## src/rtl/apb_pkg.sv

```systemverilog
// Shared APB definitions: requester FSM state encoding and PPROT bit positions.
// Used by apb_requester and apb_completer.
package apb_pkg;

    typedef enum logic [1:0] {
        IDLE   = 2'd0,
        SETUP  = 2'd1,
        ACCESS = 2'd2
    } apb_req_state_e;

    localparam int PPROT_PRIV   = 0;
    localparam int PPROT_NONSEC = 1;
    localparam int PPROT_INSTR  = 2;

endpackage : apb_pkg

```

## src/rtl/apb_requester_if.sv

```systemverilog
// Request/response port and APB bus of the requester, bundled as one interface.
// master = requester side, slave = core-side command source plus the APB completer.
interface apb_requester_if #(
    parameter int ADDR_WIDTH = 32,
    parameter int DATA_WIDTH = 32
);
    localparam int STRB_WIDTH = DATA_WIDTH / 8;

    logic                  req_valid;
    logic                  req_ready;
    logic                  req_write;
    logic [ADDR_WIDTH-1:0] req_addr;
    logic [DATA_WIDTH-1:0] req_wdata;
    logic [STRB_WIDTH-1:0] req_strb;
    logic [2:0]            req_prot;

    logic                  rsp_valid;
    logic [DATA_WIDTH-1:0] rsp_rdata;
    logic                  rsp_error;
    logic                  rsp_timeout;

    logic                  PSEL;
    logic                  PENABLE;
    logic                  PWRITE;
    logic [ADDR_WIDTH-1:0] PADDR;
    logic [DATA_WIDTH-1:0] PWDATA;
    logic [STRB_WIDTH-1:0] PSTRB;
    logic [2:0]            PPROT;
    logic [DATA_WIDTH-1:0] PRDATA;
    logic                  PREADY;
    logic                  PSLVERR;

    modport master (
        input  req_valid, req_write, req_addr, req_wdata, req_strb, req_prot,
        output req_ready,
        output rsp_valid, rsp_rdata, rsp_error, rsp_timeout,
        output PSEL, PENABLE, PWRITE, PADDR, PWDATA, PSTRB, PPROT,
        input  PRDATA, PREADY, PSLVERR
    );

    modport slave (
        output req_valid, req_write, req_addr, req_wdata, req_strb, req_prot,
        input  req_ready,
        input  rsp_valid, rsp_rdata, rsp_error, rsp_timeout,
        input  PSEL, PENABLE, PWRITE, PADDR, PWDATA, PSTRB, PPROT,
        output PRDATA, PREADY, PSLVERR
    );

endinterface : apb_requester_if

```

## src/rtl/apb_req_timer.sv

```systemverilog
// ACCESS-phase watchdog: counts consecutive stalled cycles and flags the
// TIMEOUT_CYCLES-th one. Only instantiated when APB_REQ_TIMEOUT_EN is defined.
module apb_req_timer #(
    parameter int TIMEOUT_CYCLES = 16
) (
    input  logic clk,
    input  logic rst_n,
    input  logic clear,
    input  logic stall,
    output logic expired
);
    localparam int CNT_W = $clog2(TIMEOUT_CYCLES + 1);
    localparam logic [CNT_W-1:0] LAST_STALL = CNT_W'(TIMEOUT_CYCLES - 1);

    logic [CNT_W-1:0] cnt_q, cnt_d;

    // Combinational flag so the abort happens on the stalled cycle itself.
    assign expired = stall && (cnt_q == LAST_STALL);

    always_comb begin
        cnt_d = cnt_q;
        if (clear) begin
            cnt_d = '0;
        end else if (stall && !expired) begin
            cnt_d = cnt_q + 1'b1;
        end
    end

    always_ff @(posedge clk or negedge rst_n) begin
        if (!rst_n) begin
            cnt_q <= '0;
        end else begin
            cnt_q <= cnt_d;
        end
    end

endmodule : apb_req_timer

```

## src/rtl/apb_requester.sv

```systemverilog
// APB4 requester: one SETUP->ACCESS transfer per accepted command, registered response pulse.
// Optional ACCESS wait-state watchdog enabled by defining APB_REQ_TIMEOUT_EN.
module apb_requester #(
    parameter int ADDR_WIDTH     = 32,
    parameter int DATA_WIDTH     = 32,
    parameter int TIMEOUT_CYCLES = 16
) (
    input  logic            PCLK,
    input  logic            PRESETn,
    apb_requester_if.master bus
);
    import apb_pkg::*;

    localparam int STRB_WIDTH = DATA_WIDTH / 8;

    apb_req_state_e        state_q, state_d;
    logic [ADDR_WIDTH-1:0] addr_q, addr_d;
    logic                  write_q, write_d;
    logic [DATA_WIDTH-1:0] wdata_q, wdata_d;
    logic [STRB_WIDTH-1:0] strb_q, strb_d;
    logic [2:0]            prot_q, prot_d;
    logic                  rsp_valid_q, rsp_valid_d;
    logic [DATA_WIDTH-1:0] rsp_rdata_q, rsp_rdata_d;
    logic                  rsp_error_q, rsp_error_d;
    logic                  rsp_timeout_q, rsp_timeout_d;
    logic                  timeout_hit;

`ifdef APB_REQ_TIMEOUT_EN
    apb_req_timer #(
        .TIMEOUT_CYCLES(TIMEOUT_CYCLES)
    ) u_timer (
        .clk    (PCLK),
        .rst_n  (PRESETn),
        .clear  (state_q == SETUP),
        .stall  ((state_q == ACCESS) && !bus.PREADY),
        .expired(timeout_hit)
    );
`else
    assign timeout_hit = 1'b0;
`endif

    // NOTE: every signal written here gets a default first, so no path leaves one unassigned and no latch is inferred.
    always_comb begin
        state_d       = state_q;
        addr_d        = addr_q;
        write_d       = write_q;
        wdata_d       = wdata_q;
        strb_d        = strb_q;
        prot_d        = prot_q;
        rsp_valid_d   = 1'b0;
        rsp_rdata_d   = rsp_rdata_q;
        rsp_error_d   = rsp_error_q;
        rsp_timeout_d = rsp_timeout_q;

        unique case (state_q)
            IDLE: begin
                if (bus.req_valid) begin
                    addr_d  = bus.req_addr;
                    write_d = bus.req_write;
                    wdata_d = bus.req_wdata;
                    strb_d  = bus.req_write ? bus.req_strb : '0;
                    prot_d  = bus.req_prot;
                    state_d = SETUP;
                end
            end
            SETUP: begin
                state_d = ACCESS;
            end
            ACCESS: begin
                // PREADY is tested first so a completion on the last allowed cycle beats the watchdog.
                if (bus.PREADY) begin
                    state_d       = IDLE;
                    rsp_valid_d   = 1'b1;
                    rsp_rdata_d   = write_q ? '0 : bus.PRDATA;
                    rsp_error_d   = bus.PSLVERR;
                    rsp_timeout_d = 1'b0;
                end else if (timeout_hit) begin
                    state_d       = IDLE;
                    rsp_valid_d   = 1'b1;
                    rsp_rdata_d   = '0;
                    rsp_error_d   = 1'b1;
                    rsp_timeout_d = 1'b1;
                end
            end
            default: begin
                state_d = IDLE;
            end
        endcase
    end

    // NOTE: state registers use non-blocking assignments so every flop samples pre-edge values.
    always_ff @(posedge PCLK or negedge PRESETn) begin
        if (!PRESETn) begin
            state_q       <= IDLE;
            addr_q        <= '0;
            write_q       <= 1'b0;
            wdata_q       <= '0;
            strb_q        <= '0;
            prot_q        <= '0;
            rsp_valid_q   <= 1'b0;
            rsp_rdata_q   <= '0;
            rsp_error_q   <= 1'b0;
            rsp_timeout_q <= 1'b0;
        end else begin
            state_q       <= state_d;
            addr_q        <= addr_d;
            write_q       <= write_d;
            wdata_q       <= wdata_d;
            strb_q        <= strb_d;
            prot_q        <= prot_d;
            rsp_valid_q   <= rsp_valid_d;
            rsp_rdata_q   <= rsp_rdata_d;
            rsp_error_q   <= rsp_error_d;
            rsp_timeout_q <= rsp_timeout_d;
        end
    end

    // Select/enable decode straight from state so an async reset drops them immediately.
    assign bus.req_ready   = (state_q == IDLE);
    assign bus.PSEL        = (state_q != IDLE);
    assign bus.PENABLE     = (state_q == ACCESS);
    assign bus.PADDR       = addr_q;
    assign bus.PWRITE      = write_q;
    assign bus.PWDATA      = wdata_q;
    assign bus.PSTRB       = strb_q;
    assign bus.PPROT       = prot_q;
    assign bus.rsp_valid   = rsp_valid_q;
    assign bus.rsp_rdata   = rsp_rdata_q;
    assign bus.rsp_error   = rsp_error_q;
    assign bus.rsp_timeout = rsp_timeout_q;

endmodule : apb_requester

```

## src/flat_wrapper.sv

```systemverilog
// flat-port wrapper written by rule: the top's interface ports become plain ports
module apb_requester_flat import apb_pkg::*;
#(
    parameter int ADDR_WIDTH     = 32,
    parameter int DATA_WIDTH     = 32,
    parameter int TIMEOUT_CYCLES = 16
)
  (PCLK, PRESETn, bus_req_valid, bus_req_write, bus_req_addr, bus_req_wdata, bus_req_strb, bus_req_prot, bus_req_ready, bus_rsp_valid, bus_rsp_rdata, bus_rsp_error, bus_rsp_timeout, bus_PSEL, bus_PENABLE, bus_PWRITE, bus_PADDR, bus_PWDATA, bus_PSTRB, bus_PPROT, bus_PRDATA, bus_PREADY, bus_PSLVERR);
  apb_requester_if #(.ADDR_WIDTH(ADDR_WIDTH), .DATA_WIDTH(DATA_WIDTH)) bus_i ();
  input  logic PCLK;
  input  logic PRESETn;
  input wire logic [$bits(bus_i.req_valid)-1:0] bus_req_valid;
  input wire logic [$bits(bus_i.req_write)-1:0] bus_req_write;
  input wire logic [$bits(bus_i.req_addr)-1:0] bus_req_addr;
  input wire logic [$bits(bus_i.req_wdata)-1:0] bus_req_wdata;
  input wire logic [$bits(bus_i.req_strb)-1:0] bus_req_strb;
  input wire logic [$bits(bus_i.req_prot)-1:0] bus_req_prot;
  output wire logic [$bits(bus_i.req_ready)-1:0] bus_req_ready;
  output wire logic [$bits(bus_i.rsp_valid)-1:0] bus_rsp_valid;
  output wire logic [$bits(bus_i.rsp_rdata)-1:0] bus_rsp_rdata;
  output wire logic [$bits(bus_i.rsp_error)-1:0] bus_rsp_error;
  output wire logic [$bits(bus_i.rsp_timeout)-1:0] bus_rsp_timeout;
  output wire logic [$bits(bus_i.PSEL)-1:0] bus_PSEL;
  output wire logic [$bits(bus_i.PENABLE)-1:0] bus_PENABLE;
  output wire logic [$bits(bus_i.PWRITE)-1:0] bus_PWRITE;
  output wire logic [$bits(bus_i.PADDR)-1:0] bus_PADDR;
  output wire logic [$bits(bus_i.PWDATA)-1:0] bus_PWDATA;
  output wire logic [$bits(bus_i.PSTRB)-1:0] bus_PSTRB;
  output wire logic [$bits(bus_i.PPROT)-1:0] bus_PPROT;
  input wire logic [$bits(bus_i.PRDATA)-1:0] bus_PRDATA;
  input wire logic [$bits(bus_i.PREADY)-1:0] bus_PREADY;
  input wire logic [$bits(bus_i.PSLVERR)-1:0] bus_PSLVERR;
  assign bus_i.req_valid = bus_req_valid;
  assign bus_i.req_write = bus_req_write;
  assign bus_i.req_addr = bus_req_addr;
  assign bus_i.req_wdata = bus_req_wdata;
  assign bus_i.req_strb = bus_req_strb;
  assign bus_i.req_prot = bus_req_prot;
  assign bus_req_ready = bus_i.req_ready;
  assign bus_rsp_valid = bus_i.rsp_valid;
  assign bus_rsp_rdata = bus_i.rsp_rdata;
  assign bus_rsp_error = bus_i.rsp_error;
  assign bus_rsp_timeout = bus_i.rsp_timeout;
  assign bus_PSEL = bus_i.PSEL;
  assign bus_PENABLE = bus_i.PENABLE;
  assign bus_PWRITE = bus_i.PWRITE;
  assign bus_PADDR = bus_i.PADDR;
  assign bus_PWDATA = bus_i.PWDATA;
  assign bus_PSTRB = bus_i.PSTRB;
  assign bus_PPROT = bus_i.PPROT;
  assign bus_i.PRDATA = bus_PRDATA;
  assign bus_i.PREADY = bus_PREADY;
  assign bus_i.PSLVERR = bus_PSLVERR;
  apb_requester #(.ADDR_WIDTH(ADDR_WIDTH), .DATA_WIDTH(DATA_WIDTH), .TIMEOUT_CYCLES(TIMEOUT_CYCLES)) u_core (.PCLK(PCLK), .PRESETn(PRESETn), .bus(bus_i));
endmodule
```

## config.mk

```make
export PLATFORM = ihp-sg13g2
export DESIGN_NAME = apb_requester_flat
export DESIGN_NICKNAME = d
export VERILOG_FILES = /design/src/rtl/apb_pkg.sv /design/src/rtl/apb_requester_if.sv /design/src/rtl/apb_req_timer.sv /design/src/rtl/apb_requester.sv /design/src/flat_wrapper.sv
export SDC_FILE = /design/constraint.sdc
export NUM_CORES = 1
export LEC_CHECK = 0
export BUFFER_PORTS_ARGS = -buffer_cell sg13g2_buf_2
export CAP_MARGIN = 20
export CORE_UTILIZATION = 36
export DETAILED_ROUTE_END_ITERATION = 8
export PLACE_DENSITY_LB_ADDON = 0.1
export SLEW_MARGIN = 20
export SYNTH_ARGS = -nofsm -noshare
export SYNTH_HDL_FRONTEND = slang
export SYNTH_SLANG_ARGS = --single-unit
export TNS_END_PERCENT = 5
```

## constraint.sdc

```tcl
create_clock -name PCLK -period 0.94 [get_ports PCLK]
set_clock_uncertainty 0.05 [all_clocks]
set_input_delay 0.141 -clock PCLK [delete_from_list [all_inputs] [get_ports PCLK]]
set_output_delay 0.141 -clock PCLK [all_outputs]
set_load 0.01 [all_outputs]
```

## ihp-sg13g2_excerpts/config.mk

```make
# From ihp-sg13g2/config.mk (excerpt)
# A value set with ?= is a default, which the design's own settings replace.
export DONT_USE_CELLS += \
sg13g2_lgcp_1 \
sg13g2_sighold \
sg13g2_slgcp_1 \
sg13g2_dfrbp_2
export MIN_ROUTING_LAYER    ?= Metal2
export MAX_ROUTING_LAYER    ?= Metal5
```

## ihp-sg13g2_excerpts/tech.lef

```lef
# From ihp-sg13g2/lef/sg13g2_tech.lef (excerpt)
LAYER Metal1
  TYPE ROUTING ;
  DIRECTION HORIZONTAL ;
  PITCH 0.42 ;
  WIDTH 0.16 ;
END Metal1
LAYER Metal2
  TYPE ROUTING ;
  DIRECTION VERTICAL ;
  PITCH 0.48 ;
  WIDTH 0.20 ;
END Metal2
LAYER Metal3
  TYPE ROUTING ;
  DIRECTION HORIZONTAL ;
  PITCH 0.42 ;
  WIDTH 0.20 ;
END Metal3
LAYER Metal4
  TYPE ROUTING ;
  DIRECTION VERTICAL ;
  PITCH 0.48 ;
  WIDTH 0.20 ;
END Metal4
LAYER Metal5
  TYPE ROUTING ;
  DIRECTION HORIZONTAL ;
  PITCH 0.42 ;
  WIDTH 0.20 ;
END Metal5
# From ihp-sg13g2/lef/sg13g2_stdcell.lef (excerpt)
SITE CoreSite
  CLASS CORE ;
  SIZE 0.48 BY 3.78 ;
END CoreSite
```

## ihp-sg13g2_excerpts/setRC.tcl

```tcl
# From ihp-sg13g2/setRC.tcl (excerpt)
# Resistance in kohm and capacitance in pF, per um of wire. Final timing uses extracted values instead.
set_layer_rc -layer Metal2 -resistance 2.53519E-03 -capacitance 1.69121E-04
set_layer_rc -layer Metal3 -resistance 1.54329E-03 -capacitance 1.82832E-04
set_layer_rc -layer Metal4 -resistance 6.31424E-04 -capacitance 1.66454E-04
set_layer_rc -layer Metal5 -resistance 6.84051E-04 -capacitance 8.57431E-05
set_wire_rc -signal -resistance 2.07259E-03 -capacitance 1.73072E-04
set_wire_rc -clock -resistance 2.48603E-03 -capacitance 1.44812E-04
```

## ihp-sg13g2_excerpts/cells.lib

```liberty
/* Parts of the Liberty data used for synthesis and timing (excerpt, values as in the source).
   Cells: for some kinds of gate, the type with the most instances after synthesis of run 1. Some
   cells of the worst setup path after layout of run 1 are included. Delay tables are given for some
   arcs of that path, cut to the rows and columns near its slews and loads. Further tables are
   examples, with their first few index points only. Everything else is left out. */
/* ihp-sg13g2/lib/sg13g2_stdcell_typ_1p20V_25C.lib */
library (sg13g2_stdcell_typ_1p20V_25C) {
  delay_model : table_lookup;
  capacitive_load_unit (1,pf);
  leakage_power_unit : "1pW";
  time_unit : "1ns";
  voltage_unit : "1V";
  nom_temperature : 25;
  nom_voltage : 1.2;
  operating_conditions (sg13g2_stdcell_typ_1p20V_25C) {
    process : 1;
    temperature : 25;
    voltage : 1.2;
  }
  lu_table_template (TIMING_DELAY_7x7ds1) {
    variable_1 : input_net_transition;
    variable_2 : total_output_net_capacitance;
  }
  power_lut_template (passive_POWER_7x1ds1) {
    variable_1 : input_transition_time;
  }
  cell (sg13g2_buf_1) {
    area : 7.2576;
    pin (X) {
      direction : "output";
      function : "A";
      timing () {
        related_pin : "A";
        timing_sense : positive_unate;
        timing_type : combinational;
        cell_rise (TIMING_DELAY_7x7ds1) {
          index_1 ("0.0186, 0.0966");
          index_2 ("0.001, 0.0234");
          values ( \
            "0.0497009, 0.115315", \
            "0.0829743, 0.149228" \
          );
        }
      }
    }
    pin (A) {
      direction : "input";
      capacitance : 0.00226339;
    }
  }
  cell (sg13g2_buf_2) {
    area : 9.072;
    pin (X) {
      direction : "output";
      function : "A";
      timing () {
        related_pin : "A";
        timing_sense : positive_unate;
        timing_type : combinational;
        cell_rise (TIMING_DELAY_7x7ds1) {
          index_1 ("0.0186, 0.0966, 0.174");
          index_2 ("0.001, 0.0468, 0.078");
          values ( \
            "0.0560683, 0.126202, 0.169967", \
            "0.0935084, 0.164723, 0.20844", \
            "0.117733, 0.190429, 0.234213" \
          );
        }
      }
    }
    pin (A) {
      direction : "input";
      capacitance : 0.00261926;
    }
  }
  cell (sg13g2_dfrbpq_1) {
    area : 48.9888;
    cell_leakage_power : 510.516;
    pin (Q) {
      direction : "output";
      function : "IQ";
    }
    pin (CLK) {
      direction : "input";
      capacitance : 0.00276968;
      internal_power () {
        rise_power (passive_POWER_7x1ds1) {
          index_1 ("0.0186, 0.0966, 0.174");
          values ( \
            "0.0110468, 0.0106605, 0.0106869" \
          );
        }
      }
    }
    pin (D) {
      direction : "input";
      capacitance : 0.00141962;
    }
    pin (RESET_B) {
      direction : "input";
      capacitance : 0.00508666;
    }
    ff (IQ,IQN) {
      clear : "RESET_B'";
      clocked_on : "CLK";
      next_state : "D";
    }
  }
  cell (sg13g2_dfrbpq_2) {
    area : 50.8032;
    pin (Q) {
      direction : "output";
      function : "IQ";
      timing () {
        related_pin : "CLK";
        timing_sense : non_unate;
        timing_type : rising_edge;
        cell_fall (TIMING_DELAY_7x7ds1) {
          index_1 ("0.0186, 0.0966");
          index_2 ("0.001, 0.0468");
          values ( \
            "0.166796, 0.229169", \
            "0.204373, 0.266674" \
          );
        }
      }
    }
    pin (CLK) {
      direction : "input";
      capacitance : 0.00277906;
    }
    pin (D) {
      direction : "input";
      capacitance : 0.00142328;
    }
    pin (RESET_B) {
      direction : "input";
      capacitance : 0.00513072;
    }
    ff (IQ,IQN) {
      clear : "RESET_B'";
      clocked_on : "CLK";
      next_state : "D";
    }
  }
  cell (sg13g2_mux2_1) {
    area : 18.144;
    cell_leakage_power : 246.339;
    pin (X) {
      direction : "output";
      function : "(!S*A0)+(S*A1)";
    }
    pin (A0) {
      direction : "input";
      capacitance : 0.00278055;
    }
    pin (A1) {
      direction : "input";
      capacitance : 0.00288461;
    }
    pin (S) {
      direction : "input";
      capacitance : 0.00505031;
    }
  }
  cell (sg13g2_nand2b_1) {
    area : 9.072;
    cell_leakage_power : 128.618;
    pin (Y) {
      direction : "output";
      function : "!(!A_N*B)";
    }
    pin (A_N) {
      direction : "input";
      capacitance : 0.00224218;
    }
    pin (B) {
      direction : "input";
      capacitance : 0.00302537;
    }
  }
  cell (sg13g2_nor2_2) {
    area : 10.8864;
    pin (Y) {
      direction : "output";
      function : "!(A+B)";
      timing () {
        related_pin : "A";
        timing_sense : negative_unate;
        timing_type : combinational;
        cell_rise (TIMING_DELAY_7x7ds1) {
          index_1 ("0.0186, 0.0966");
          index_2 ("0.001, 0.0234, 0.039");
          values ( \
            "0.0393946, 0.106203, 0.15156", \
            "0.0627281, 0.136898, 0.183051" \
          );
        }
      }
    }
    pin (A) {
      direction : "input";
      capacitance : 0.00580332;
    }
    pin (B) {
      direction : "input";
      capacitance : 0.00560432;
    }
  }
  cell (sg13g2_o21ai_1) {
    area : 9.072;
    cell_leakage_power : 126.64;
    pin (Y) {
      direction : "output";
      function : "!((A1+A2)*B1)";
    }
    pin (A1) {
      direction : "input";
      capacitance : 0.00337155;
    }
    pin (A2) {
      direction : "input";
      capacitance : 0.0033406;
    }
    pin (B1) {
      direction : "input";
      capacitance : 0.00320963;
    }
  }
}
```

After elaboration in Yosys (flattened, before gate mapping)

Cells that the tools add are included.

Eq/ne operators: 4
Mux-type cells: 10
Reductions and logical operators: 5

Operators by type and width:

| cell                 | number |
|---|---|
| $mux W32             | 2 |
| $pmux W2 S3          | 1 |
| $reduce_and A2 Y1    | 3 |
| $mux W1              | 4 |
| $mux W2              | 2 |
| $mux W4              | 1 |
| $eq A2 B1 Y1 const B | 1 |
| $eq A2 B2 Y1 const B | 1 |
| $logic_not A2 Y1     | 1 |
| $ne A2 B1 Y1 const B | 1 |
| $ne A2 B2 Y1 const B | 1 |
| $reduce_bool A2 Y1   | 1 |

Register bits: 109
Input port bits: 109
Output and inout bits: 110
Word-level logic and storage cells: 29

Logic depth before layout (Yosys ltp)

Gate-level depths: netlist of run 1.

Depth in word-level cells: 3
Mapped depth: 6
Gate-level depth less buffers: 3

Worst setup path after synthesis of run 1

OpenSTA, ideal clock, no wires.

Path kind: reg2reg
Start point: register u_core.state_q[0]
End point: register u_core.write_q (netlist: u_core.bus.PWRITE)
Library setup time: 0.119 ns
Arrival: 0.691 ns
Required time: 0.771 ns
Slack: 0.080 ns
Stages on the path, launching flop included: 6
Path buffers: 2
Period minus slack after synthesis: 0.860 ns
Path through: dfrbpq_1 nor2_2 nand2_2 buf_16 buf_16 mux2_1

Longest elaborated chain between the ends: 2

Ends and longest elaborated chain:

| item                        | line                 | text |
|---|---|---|
| start: declaration          | apb_requester.sv:16  | `apb_req_state_e state_q, state_d;` |
| start signal: assignment    | apb_requester.sv:105 | `state_q <= state_d;` |
| $logic_not A2 Y1            | -                    |  |
| net bus_req_ready           | flat_wrapper.sv:18   | `output wire logic [$bits(bus_i.req_ready)-1:0] bus_req_ready;` |
| $reduce_and A2 Y1 (no line) | -                    |  |
| end signal: assignment      | apb_requester.sv:107 | `write_q <= write_d;` |
| end: declaration            | apb_requester.sv:18  | `logic write_q, write_d;` |

The timed path passes the listed nets, and every way through them passes these cells.
A chain may end at the register's enable or synchronous reset.

Worst setup path in the final report of run 1

Start point: register u_core.state_q[1]
End point: output port bus_req_ready

Longest elaborated chain between the ends: 1

Ends and longest elaborated chain:

| item             | line                 | text |
|---|---|---|
| $logic_not A2 Y1 | apb_requester.sv:119 | `assign bus.req_ready = (state_q == IDLE);` |
| end: declaration | flat_wrapper.sv:18   |  |

No other way between the ends.

Cells and area after synthesis of run 1, for the excerpt's cell types

Instances and area:

| cell                          | number | total area (sq um) |
|---|---|---|
| dfrbpq_1                      | 108    | 5290.8 |
| mux2_1                        | 70     | 1270.1 |
| nand2b_1                      | 33     | 299.4 |
| o21ai_1                       | 33     | 299.4 |
| buf_1                         | 7      | 50.8 |
| nor2_2                        | 1      | 10.9 |
| types not in the excerpt (10) | 60     | 825.6 |
| all cells                     | 312    | 8046.9 |

Slew, load and delay along the final worst setup path of run 1

Loads are pin plus wire capacitance. Wire resistance can move a delay away from a plain table lookup.

Path kind: reg2out
Launch clock arrival: 0.2874 ns

Arcs:

| cell     | arc    | edge in and out | input wire delay (ns) | input transition (ns) | load (pF) | arc delay (ns) | arrival at the output (ns) |
|---|---|---|---|---|---|---|---|
| dfrbpq_2 | CLK->Q | rise->fall      | 0.0000                | 0.0290                | 0.0191    | 0.1964         | 0.4837 |
| nor2_2   | A->Y   | fall->rise      | 0.0002                | 0.0420                | 0.0142    | 0.0869         | 0.5708 |
| buf_1    | A->X   | rise->rise      | 0.0001                | 0.0755                | 0.0070    | 0.0918         | 0.6626 |
| buf_2    | A->X   | rise->rise      | 0.0001                | 0.0392                | 0.0186    | 0.0928         | 0.7556 |

Arrival: 0.7559 ns
Required time: 0.7490 ns
Slack: -0.0069 ns

==> run metrics, run 1 <==
leading area contributor after synthesis=dfrbpq_1; max-fanout violation count=1; Final Power=19.3 mW; CTS tree=done; ANT cells=0; final setup margin=-0.00694 ns; DRT iter0 DRCs=117; Worst-Skew Late Latency=0.29 ns; Setup CP Type=flop to output pin; well tap count=0; multi-input logic area=2240 µm²; Clk pwr share=19.7%; Reg2Reg Setup Slack=0.01 ns; Mapped Cells=312; 1st-pass router iterations=4; Vias=3487; initial antenna violation count=0; Internal=15.1 mW; Commonest cells post-synth=dfrbpq_1, mux2_1, nand2b_1, o21ai_1, nand2_1; fin crit share=101%; max cap viols=0; power per cell area=1520 nW/µm²; WL per Instance=27.5 µm; Bufs and invs on worst path=2; Initial Utilization=36.7%; WP data arrival=0.76 ns; Num Clock Sinks=108; violated checks=fanout limit, setup timing; placed inst area=10200 µm²; IO buf count=217; CTS Buffer Depth=2; utilization after layout=58.2%; core area=21900 µm²; startpoint types=flop; Post-Layout Cell Count=693; largest net degree at the start of global routing=17; hpwl dp=14500 µm; Slew headroom=91.3%; most common cell in the netlist=dfrbpq_1; clock slew at reported path FFs=0.03 ns; placed cells=565; post-synth top area share=65.7%; Peak Freq=1.06 GHz; first-pass GRT wire length=28000 µm; total grt overflow=0; GP Congestion=0.580; Worst path top cell family by delay=flip-flops; Lkg Pwr=710 nW; Clock H-tree levels=4; GRT Util Overall=7.35%; Setup violations, final=1; WHS=0.0259 ns; Comb pwr share=28.8%; Total Die Area=34000 µm²; Reg area=5300 µm²; critical path's largest stage delay=0.20 ns; post-route cell area=12800 µm²; via density per instance=5.03; syn_area_per_cell=25.8 µm²; sequential area share after synthesis=65.7%; Ports=219; RSZ-0062 raised after global routing=yes; final slew viol count=0; Syn-to-layout area delta=58.5%; critical-path cell list=nor2_2 -> buf_1 -> buf_2; Num CTS Buffers=17; worst slew pin tran=0.218 ns; Fin. Hold Viols=0; outcome=finished, violations left; Reg power frac=51.5%; Metal3 WL post-DR=8180 µm; Top FF cell, synth=dfrbpq_1; crit end category=output pin; Max stage delay cell, worst path=dfrbpq_2; Die Span Y=185 µm; minimum clock period=0.947 ns; crit path max fanout=4; Metal2 WL=10900 µm; switch share=22.0%; Fin Setup TNS=-0.00694 ns; share of cells above drive strength 1=41.0%; synth unique cells=16; ANT nets after route=0; post-synthesis register bit count=108; WL Metal4=3 µm; Placement Setup Slack=-0.0563 ns; Mapped Nets=421; Syn Std Cell Area=8050 µm²; Post-route DRC=0; Final Net Count=800; Psw=4.26 mW; Req. time, crit path=0.75 ns; Worst VDD drop=27.2 mV; CTS root buffer=buf_8; top post-synthesis cells by area=dfrbpq_1, mux2_1, buf_16, nand2b_1, o21ai_1; YS warnings=1; DRT Wirelength=19100 µm; vias in the first global route=3856; DIE WIDTH=185 µm; # fillers=1070; Hold Crit Class=primary input to flop; FP Rows=39
==> final timing paths <==
path	endpoint	depth (start not counted)	start
max	bus_req_ready	3	u_core.state_q[1]
min	u_core.bus.PWRITE	2	bus_req_write
max reg2reg	u_core.bus.PWDATA[12]	6	u_core.state_q[1]
min reg2reg	u_core.bus.rsp_rdata[18]	2	u_core.bus.rsp_rdata[18]
max in group asynchronous	u_core.bus.rsp_rdata[28]	5	PRESETn
min in group asynchronous	u_core.bus.PWDATA[16]	1	PRESETn
==> cell type report <==
class | count | area share [%]
Sequential cell | 108 | 41.5
Tie cell | 1 | 0.0569
Clock buffer | 17 | 5.87
Clock inverter | 4 | 0.171
Timing Repair Buffer | 380 | 34.6
Multi-Input combinational cell | 179 | 17.6
Inverter | 4 | 0.171
==> flip-flops by register name, summed over array words and instances, names as in the netlist <==
register,flops
u_core.bus.rsp_rdata,32
u_core.bus.PWDATA,32
u_core.state_q,2
u_core.bus.rsp_error,1
u_core.bus.PWRITE,1
u_core.bus.PPROT,3
u_core.bus.PSTRB,4
u_core.bus.PADDR,32
u_core.bus.rsp_valid,1
==> cells in the final DEF (no fill, tap or decap), drive strengths merged <==
cell	n
dlygate4sd3	100
mux2	73
nand2b	33
o21ai	33
nor2b	1
dfrbpq	108
inv	8
buf	297
tielo	1
and2	4
nor2	1
nand3b	1
nand2	33
==> repair_timing <==
| item | CTS | global route |
|---|---|---|
| endpoints found under the setup margin | 48 | 72 |
| setup buffers | 0 | 7 |
| pin swaps | 1 | 4 |
| gates resized for setup | 8 | 14 |
| hold buffers | 100 | 0 |
| endpoints found under the hold margin | 100 | 0 |
==> power groups by stage <==
stage          Clock, mW  Combinational (mW)  Sequential [mW]
2_1_floorplan          0                2.57             10.3
3_3_place_gp           0                5.09             10.0
3_5_place_dp           0                5.19             10.0
4_1_cts             3.90                5.46             10.0
5_1_grt             4.06                5.99             10.2
6_report            3.81                5.57             9.96
==> cells by family (layout without fill, tap and decap cells) <==
logic type	after synthesis	count (layout)	synth area share (%)
buffers and inverters	24	405	6.31
DFF	108	108	65.7
other	1	1	0.0902
muxes	73	73	16.5
and+or+nand+nor	73	73	7.60
AOI/OAI and AO/OA	33	33	3.72
==> layer usage <==
layer / up-vias / track usage (%) / share of wire, %
Metal5: - / 0 / 0
Metal4: 0 / 0 / 0.016
Metal3: 4 / 11.5 / 43
Metal2: 1589 / 18.6 / 57
Metal1: 1894 / - / -
Power figures use the tool's default switching activity.
==> inputs of run 2 (changes only) <==
- RECOVER_POWER: not set -> 50
==> run 2 against run 1 <==
Against the previous run: the run still ends with fanout limit, setup timing unresolved; clock power hardly changed; power is 0.15% lower; critical path depth stayed put; routed wire length hardly changed; non-clock buffer count stayed put; combinational power hardly changed; critical endpoint unchanged; largest power group unchanged.
==> run metrics, run 2 (synthesis results as in run 1) <==
final setup margin=-0.00771 ns (-0.000770 ns); Reg2Reg Setup Slack=0.01 ns (about the same); crit end category=output pin; FP Rows=39 (unchanged); GRT Util Overall=7.35% (unchanged); Num CTS Buffers=17 (unchanged); multi-input logic area=2240 µm² (unchanged); most common cell after layout, fill and taps aside=buf_2; DRT iter0 DRCs=117 (unchanged); Total Die Area=34000 µm² (unchanged); FF-to-FF End=u_core.bus.PWDATA[12]; share of cells above drive strength 1=39.2% (-1.7 points); max-fanout violation count=1 (unchanged); placed cells=565 (unchanged); outcome=finished, violations left; worst slew pin tran=0.234 ns (+0.0159 ns); RSZ-0062 raised after global routing=yes; Psw=4.25 mW (-0.17%); Vias=3478 (-0.26%); ANT cells=0 (unchanged); Clk pwr share=19.7% (about the same); Slew headroom=90.7% (-0.64 points); Internal=15.1 mW (-0.15%); initial antenna violation count=0 (unchanged); # fillers=1079 (+0.84%); crit path max fanout=4 (unchanged); via density per instance=5.02 (-0.26%); Reg power frac=51.6% (about the same); GP Congestion=0.580 (unchanged); switch share=22.0% (about the same); Worst VDD drop=27.3 mV (about the same); Num Clock Sinks=108 (unchanged); Reg2Reg Launch Point=u_core.state_q[1]; well tap count=0 (unchanged); hpwl dp=14500 µm (unchanged); Hold Crit Class=primary input to flop; Req. time, crit path=0.75 ns (about the same); final slew viol count=0 (unchanged); Post-Layout Cell Count=693 (unchanged); critical-path cell list=nor2_2 -> buf_1 -> buf_2; Post-route DRC=0 (unchanged); Clock H-tree levels=4 (unchanged); DIE WIDTH=185 µm (unchanged); DRT Wirelength=19100 µm (about the same); CTS tree=done; WL per Instance=27.5 µm (about the same); Setup violations, final=1 (unchanged); minimum clock period=0.948 ns (+0.000770 ns); Crit. Startpoint=u_core.state_q[1]; Die Span Y=185 µm (unchanged); worst r2r path cells=6 (unchanged); core area=21900 µm² (unchanged); first-pass GRT wire length=28000 µm (unchanged); largest net degree at the start of global routing=17 (unchanged); vias in the first global route=3856 (unchanged); CTS Buffer Depth=2 (unchanged); CTS root buffer=buf_8; Reg area=5300 µm² (unchanged); violated checks=fanout limit, setup timing; startpoint types=flop; power per cell area=1530 nW/µm² (+0.63%); Max stage delay cell, worst path=dfrbpq_2; CP endpoint=bus_req_ready; WP data arrival=0.76 ns (about the same); max cap viols=0 (unchanged); commonest cells after routing, fill and taps aside=buf_2, dfrbpq_1, dlygate4sd3_1, mux2_1, buf_1; critical path's largest stage delay=0.20 ns (about the same); Syn-to-layout area delta=57.3%; utilization after layout=57.7% (-0.45 points); Ports=219 (unchanged); Final Net Count=800 (unchanged); Setup CP Type=flop to output pin; fin crit share=101% (about the same); 1st-pass router iterations=4 (unchanged); ANT nets after route=0 (unchanged); Fin. Hold Viols=0 (unchanged); Lkg Pwr=713 nW (+0.33%); clock slew at reported path FFs=0.03 ns (about the same); Initial Utilization=36.7% (unchanged); total grt overflow=0 (unchanged); Peak Freq=1.06 GHz (about the same); IO buf count=217 (unchanged); Worst-Skew Late Latency=0.29 ns (about the same); Comb pwr share=28.7% (about the same)
[run 2: worst min-delay path by stage]
| stage | start | end | cells past startpoint |
|---|---|---|---|
| 2_1_floorplan | PRESETn | u_core.bus.PADDR[0] | 0 |
| 3_3_place_gp | u_core.bus.rsp_rdata[9] | u_core.bus.rsp_rdata[9] | 2 |
| 3_5_place_dp | u_core.bus.rsp_rdata[9] | u_core.bus.rsp_rdata[9] | 2 |
| 4_1_cts | bus_req_write | u_core.bus.PWRITE | 2 |
| 5_1_grt | bus_req_write | u_core.bus.PWRITE | 2 |
| 6_report | bus_req_write | u_core.bus.PWRITE | 2 |
[run 2: power groups by stage]
| stage | Combinational, mW | Clock (mW) | Sequential, mW |
|---|---|---|---|
| floorplan | 2.57 | 0 | 10.3 |
| global placement | 5.09 | 0 | 10.0 |
| detailed placement | 5.19 | 0 | 10.0 |
| CTS | 5.46 | 3.90 | 10.0 |
| global route | 5.97 | 4.06 | 10.2 |
| finish | 5.54 | 3.81 | 9.95 |
[run 2: metrics by stage]
stage	TNS [ns]	hold WS, ns	worst slack [ns]	cell area, µm²	power [mW]
floorplan	0	0.188	0.0804	8050	12.8
global placement	0	0.222	0.0200	10200	15.1
detailed placement	-1.03	0.227	-0.0563	10200	15.2
CTS	-0.0245	0.00919	-0.0121	12600	19.4
global route	-0.465	0.0331	-0.0609	12700	20.2
finish	-0.00771	0.0260	-0.00771	12700	19.3
[run 2: what timing repair did]
item	CTS	global route
hold buffers	100	0
setup buffers	0	7
gates resized for setup	8	14
endpoints found under the setup margin	48	72
pin swaps	1	4
hold endpoints to repair	100	0
[run 2: routing by layer]
metal	routed length, µm	vias to the layer above	global-route usage [%]
Metal5	0	-	0
Metal3	8140	10	11.5
Metal4	44	0	0
Metal1	-	1894	-
Metal2	10900	1574	18.6
[run 2: final cells by class]
class / instances / area share (%)
multi-input combinational: 179 / 17.7
clock inverter: 4 / 0.172
clock buffer: 17 / 5.92
inverter: 4 / 0.172
sequential: 108 / 41.8
tie: 1 / 0.0573
timing repair buffer: 380 / 34.1
[run 2: worst max-delay path, delay by kind of cell (launching register included)]
family                 cells  cell delay (ns)
buffers and inverters      2             0.18
flip-flops                 1             0.20
AND/OR/NAND/NOR            1             0.09
